$ cat src/rtl/hazard_scoreboard.sv
// Hazard scoreboard: tracks register writers in E/M/W, decides D-stage stall and rs/rt forward selects.
// Optional stall statistics counter enabled by defining HAZARD_STATS_EN.
module hazard_scoreboard #(
    parameter int T_W   = 3,
    parameter int REG_W = 5
) (
    input  logic                  clk,
    input  logic                  rst_n,
    input  logic                  id_valid,
    input  logic [REG_W-1:0]      id_rs,
    input  logic [REG_W-1:0]      id_rt,
    input  logic signed [T_W-1:0] id_tuse_rs,
    input  logic signed [T_W-1:0] id_tuse_rt,
    input  logic signed [T_W-1:0] id_tnew,
    input  logic                  id_regwrite,
    input  logic [REG_W-1:0]      id_wreg,
    input  logic                  hold,
    output logic                  stall,
    output logic [1:0]            fwd_rs_sel,
    output logic [1:0]            fwd_rt_sel,
    output logic [31:0]           stall_cnt
);

    localparam int TN_W = T_W - 1;
    localparam logic signed [T_W-1:0] ONE_S = T_W'(1);

    typedef struct packed {
        logic             v;
        logic [REG_W-1:0] wreg;
        logic [TN_W-1:0]  tnew;
    } entry_t;

    entry_t e_q, m_q, w_q;
    entry_t e_d, m_d, w_d;
    entry_t new_entry;
    entry_t m_adv, w_adv;

    logic                  chk_rs, chk_rt;
    logic [2:0]            res_rs, res_rt;
    logic signed [T_W-1:0] tnew_m1;

    function automatic logic [TN_W-1:0] dec_sat(input logic [TN_W-1:0] t);
        return (t == '0) ? '0 : t - TN_W'(1);
    endfunction

    function automatic logic signed [T_W-1:0] tn_s(input logic [TN_W-1:0] t);
        return signed'({1'b0, t});
    endfunction

    // Returns {stall, sel}; the nearest matching stage shadows older ones.
    function automatic logic [2:0] check_src(
        input logic                  chk,
        input logic [REG_W-1:0]      s,
        input logic signed [T_W-1:0] tuse,
        input entry_t                e,
        input entry_t                m,
        input entry_t                w
    );
        logic       hit_e, hit_m, hit_w, st;
        logic [1:0] sel;
        hit_e = chk && e.v && (e.wreg == s);
        hit_m = chk && m.v && (m.wreg == s);
        hit_w = chk && w.v && (w.wreg == s);
        st = (hit_e && (tn_s(e.tnew) > tuse)) ||
             (hit_m && (tn_s(m.tnew) > tuse)) ||
             (hit_w && (tn_s(w.tnew) > tuse));
        if (hit_e)      sel = (e.tnew == '0) ? 2'd1 : 2'd0;
        else if (hit_m) sel = (m.tnew == '0) ? 2'd2 : 2'd0;
        else if (hit_w) sel = (w.tnew == '0) ? 2'd3 : 2'd0;
        else            sel = 2'd0;
        return {st, sel};
    endfunction

    always_comb begin
        chk_rs = id_valid && !id_tuse_rs[T_W-1] && (id_rs != '0);
        chk_rt = id_valid && !id_tuse_rt[T_W-1] && (id_rt != '0);
        res_rs = check_src(chk_rs, id_rs, id_tuse_rs, e_q, m_q, w_q);
        res_rt = check_src(chk_rt, id_rt, id_tuse_rt, e_q, m_q, w_q);
        stall      = res_rs[2] | res_rt[2];
        fwd_rs_sel = res_rs[1:0];
        fwd_rt_sel = res_rt[1:0];
    end

    always_comb begin
        tnew_m1   = id_tnew - ONE_S;
        new_entry = '0;
        if (id_valid && id_regwrite && (id_wreg != '0) && !id_tnew[T_W-1]) begin
            new_entry.v    = 1'b1;
            new_entry.wreg = id_wreg;
            // Result already due by E: clamp the countdown at zero.
            new_entry.tnew = (id_tnew > ONE_S) ? tnew_m1[TN_W-1:0] : '0;
        end
    end

    always_comb begin
        m_adv      = e_q;
        m_adv.tnew = dec_sat(e_q.tnew);
        w_adv      = m_q;
        w_adv.tnew = dec_sat(m_q.tnew);
        e_d = e_q;
        m_d = m_q;
        w_d = w_q;
        if (!hold) begin
            e_d = stall ? '0 : new_entry;
            m_d = m_adv;
            w_d = w_adv;
        end
    end

    always_ff @(posedge clk or negedge rst_n) begin
        if (!rst_n) begin
            e_q <= '0;
            m_q <= '0;
            w_q <= '0;
        end else begin
            e_q <= e_d;
            m_q <= m_d;
            w_q <= w_d;
        end
    end

`ifdef HAZARD_STATS_EN
    logic [31:0] cnt_q, cnt_d;

    always_comb begin
        cnt_d = cnt_q;
        if (stall && !hold && (cnt_q != 32'hFFFF_FFFF)) begin
            cnt_d = cnt_q + 32'd1;
        end
    end

    always_ff @(posedge clk or negedge rst_n) begin
        if (!rst_n) cnt_q <= '0;
        else        cnt_q <= cnt_d;
    end

    assign stall_cnt = cnt_q;
`else
    assign stall_cnt = 32'd0;
`endif

endmodule

$ cat config.mk
export PLATFORM = ihp-sg13g2
export DESIGN_NAME = hazard_scoreboard
export DESIGN_NICKNAME = d
export VERILOG_FILES = /design/src/rtl/hazard_scoreboard.sv
export SDC_FILE = /design/constraint.sdc
export NUM_CORES = 1
export LEC_CHECK = 0
export ABC_AREA = 0
export BUFFER_PORTS_ARGS = -buffer_cell sg13g2_buf_1
export CAP_MARGIN = 15
export CORE_ASPECT_RATIO = 1.4
export CORE_MARGIN = 22
export CORE_UTILIZATION = 48
export CTS_BUF_LIST = sg13g2_buf_16
export DETAILED_ROUTE_END_ITERATION = 6
export HOLD_SLACK_MARGIN = 0.08
export PLACE_DENSITY = 0.79
export REMOVE_ABC_BUFFERS = 1
export SETUP_SLACK_MARGIN = 0.5
export SLEW_MARGIN = 20
export SYNTH_ARGS = -nofsm -noshare
export SYNTH_HDL_FRONTEND = slang
export SYNTH_SLANG_ARGS = --single-unit
$ cat constraint.sdc
create_clock -name clk -period 1.2 [get_ports clk]
set_input_delay 0.12 -clock clk [delete_from_list [all_inputs] [get_ports clk]]
set_output_delay 0.12 -clock clk [all_outputs]
set_load 0.01 [all_outputs]
==> summary.txt <==
Run status
  • Status: finished, violations left
  • Violated checks: setup timing

Drt
  • Via count: 1945
  • Vias per cell: 5.65
  • Routed WL per cell: 25.1 um
  • # DRC: 0
  • Final WL: 8.64 mm
  • Antenna-violating nets left: 0
  • First DRT Iteration DRCs: 173
  • TritonRoute pass-1 iters: 4

Placed design
  • Placer Congestion: 0.553
  • PortBufs: 33
  • DP HPWL: 6.64 mm

Die
  • Die Ht: 143 um
  • Rows: 25
  • Initial core utilization: 50.5%
  • Die X-Extent: 115 um
  • Total core area: 6620 um^2
  • Ports: 66
  • Well Taps: 0
  • Die ar.: 16400 um^2

Synth
  • Count leader, synth: buf_1
  • Syn avg cell area: 14.7 um^2
  • Synth top area share: 35.1%
  • Mapped Area: 3350 um^2
  • Largest cells by area after synthesis: dfrbpq_1, buf_1, xor2_1
  • Synth Instances: 228
  • Yosys top cell by area: dfrbpq_1
  • Post-synthesis cell type count: 27
  • Yosys reg bits: 24
  • YS warnings: 1
  • Top post-synthesis cells by count: buf_1, dfrbpq_1, nand2_1
  • Sequential element share of the synthesized area: 35.1%
  • Prevailing post-synth register cell: dfrbpq_1

STA
  • Relative slew slack: 89.1%
  • Setup TNS: -2.13 ns
  • Crit path time final: 1.42 ns
  • Fin. max-slew vios: 0
  • Fin worst setup slack: -0.217 ns
  • Final setup viols: 13
  • RSZ-0062 raised after global routing: yes
  • Hold slack: 0.245 ns
  • Fmax: 0.705 GHz
  • Final period util: 118%
  • Clock Skew: 0.00258 ns
  • Max-fanout violation count: 0
  • Tightest Pin Transition: 0.274 ns
  • Final Hold Violating Endpoints: 0

Critical path
  • Critical path's largest stage delay: 0.25 ns
  • Setup CP Type: flop to flop
  • Stages on worst setup path: 8
  • CP arrival: 1.44 ns
  • Crit Path Max Fanout: 5
  • CP bufs+invs: 3
  • Required @ worst endpoint: 1.22 ns
  • CP Capture Type: flop
  • Type of origin of the critical path: flop
  • Slowest stage cell on the critical path: nand4_1
  • Top delay family on crit path: simple AND/OR/NAND/NOR gates
  • Reg2reg path depth: 8
  • Critical-path cell list: xnor2_1 > nand4_1 > nor3_2 > buf_2 > buf_8 > buf_1 > a221oi_1 > a21o_1

CTS
  • Worst-Skew Late Latency: 0.14 ns
  • CTS tree: done
  • Reg clk slew, reported paths: 0.02 ns
  • TritonCTS Buffers: 5
  • CTS Root Cell: buf_16
  • Clock Tree Buf Depth: 2
  • # clock sinks: 24
  • Hold-fix buffers, CTS: 0
  • H-tree depth: 2

Pwr
  • Worst vdd ir: 7.36 mV
  • Tot Pwr: 2.26 mW
  • PwrDens: 504 nW/um^2
  • Leakage: 163 nW

Layout
  • Final core utilization: 67.8%
  • Share of layout cells above drive strength 1: 11.9%
  • Filler Cells Inserted: 317
  • Post-layout nets: 375
  • Inserted Diodes: 0
  • Area grow syn2layout: 34.1%

Min path
  • Hold WC Path Type: input port to flop
  • WHS Path Cells: 2

GRT
  • Total grt overflow: 0
  • Largest net degree at the start of global routing: 9
  • First-pass GRT wire length: 12.4 mm
  • GRT Overall Usage: 7.21%
  • GR Util Metal4: 1.43%
  • Vias in the first global route: 1874
  • Busiest grt layer: Metal2
  • Initial antenna violation count: 0
  • Metal3 GRT Util: 9.36%
  • Metal2 usage: 19.5%

Run
  • Max Cap Viol: 0
[stage by stage]
stage / cells / worst slack (ns) / instance area (um^2)
finish: 344 / -0.217 / 4490
floorplan: 221 / 0.000717 / 3290
CTS: 339 / -0.176 / 4430
detailed placement: 321 / -0.184 / 4030
global route: 344 / -0.297 / 4490
global placement: 321 / -0.146 / 4030
[logic make-up after synthesis]
family                    after synthesis  synth area share, %
and+or+nand+nor                        79                 23.3
buffers and inverters                  45                 9.38
AOI/OAI and AO/OA                      40                 13.8
other                                   1                0.217
DFF                                    24                 35.1
xor gates and xnor gates               28                 12.1
muxes                                  11                 5.97
[where the power goes]
part / switching (mW) / internal [mW]
combinational: 0.147 / 0.113
clock: 0.248 / 0.606
sequential: 0.0185 / 1.13
total: 0.414 / 1.85
[final timing paths]
check	slack, ns	start	endpoint
max in group asynchronous	0.57	rst_n	w_q[5]
max reg2reg	-0.22	m_q[5]	e_q[0]
min reg2reg	0.33	w_q[1]	w_q[1]
max	-0.22	m_q[5]	e_q[0]
min	0.24	hold	m_q[7]
min in group asynchronous	0.33	rst_n	w_q[0]
[state kept, by name, indices dropped and copies added (netlist names)]
name,count
w_q,8
m_q,8
e_q,8
[worst register-to-register path: cells and delay by family (launching register included)]
kind / cells / stage delay (ns)
buf+inv: 3 / 0.32
simple gates: 2 / 0.44
compound gates: 2 / 0.24
flops: 1 / 0.19
xor+xnor: 1 / 0.14
[routing by layer]
metal   routed length (um)  up-vias
Metal4                1020        0
Metal5                   0        -
Metal2                4470      855
Metal3                3160      102
Metal1                   -      988
[final cells by class]
| type | count | area [um^2] | area share, % |
|---|---|---|---|
| tie | 32 | 232 | 5.18 |
| clock buffer | 5 | 227 | 5.05 |
| inverter | 7 | 38.1 | 0.849 |
| timing repair buffer | 118 | 905 | 20.2 |
| multi-input combinational | 158 | 1900 | 42.3 |
| sequential | 24 | 1180 | 26.4 |
[what timing repair did]
| item | 4_1_cts | 5_1_grt |
|---|---|---|
| pin swaps | 10 | 17 |
| endpoints found under the setup margin | 13 | 20 |
| gates resized for setup | 21 | 8 |
| endpoints found under the hold margin | 0 | 0 |
| setup buffers | 13 | 5 |
[layout by cell type (no fill, tap or decap), types with 11 or more instances in the layout]
cell type / netlist / routed
buf_1: 38 / 99
o21ai_1: 12 / 12
xor2_1: 15 / 15
dfrbpq_1: 24 / 19
xnor2_1: 13 / 13
nand2_1: 22 / 20
a21o_1: 12 / 12
mux2_1: 11 / 11
buf_2: 0 / 18
tielo: 1 / 32
Note: power is estimated with default switching activity, not from simulation.
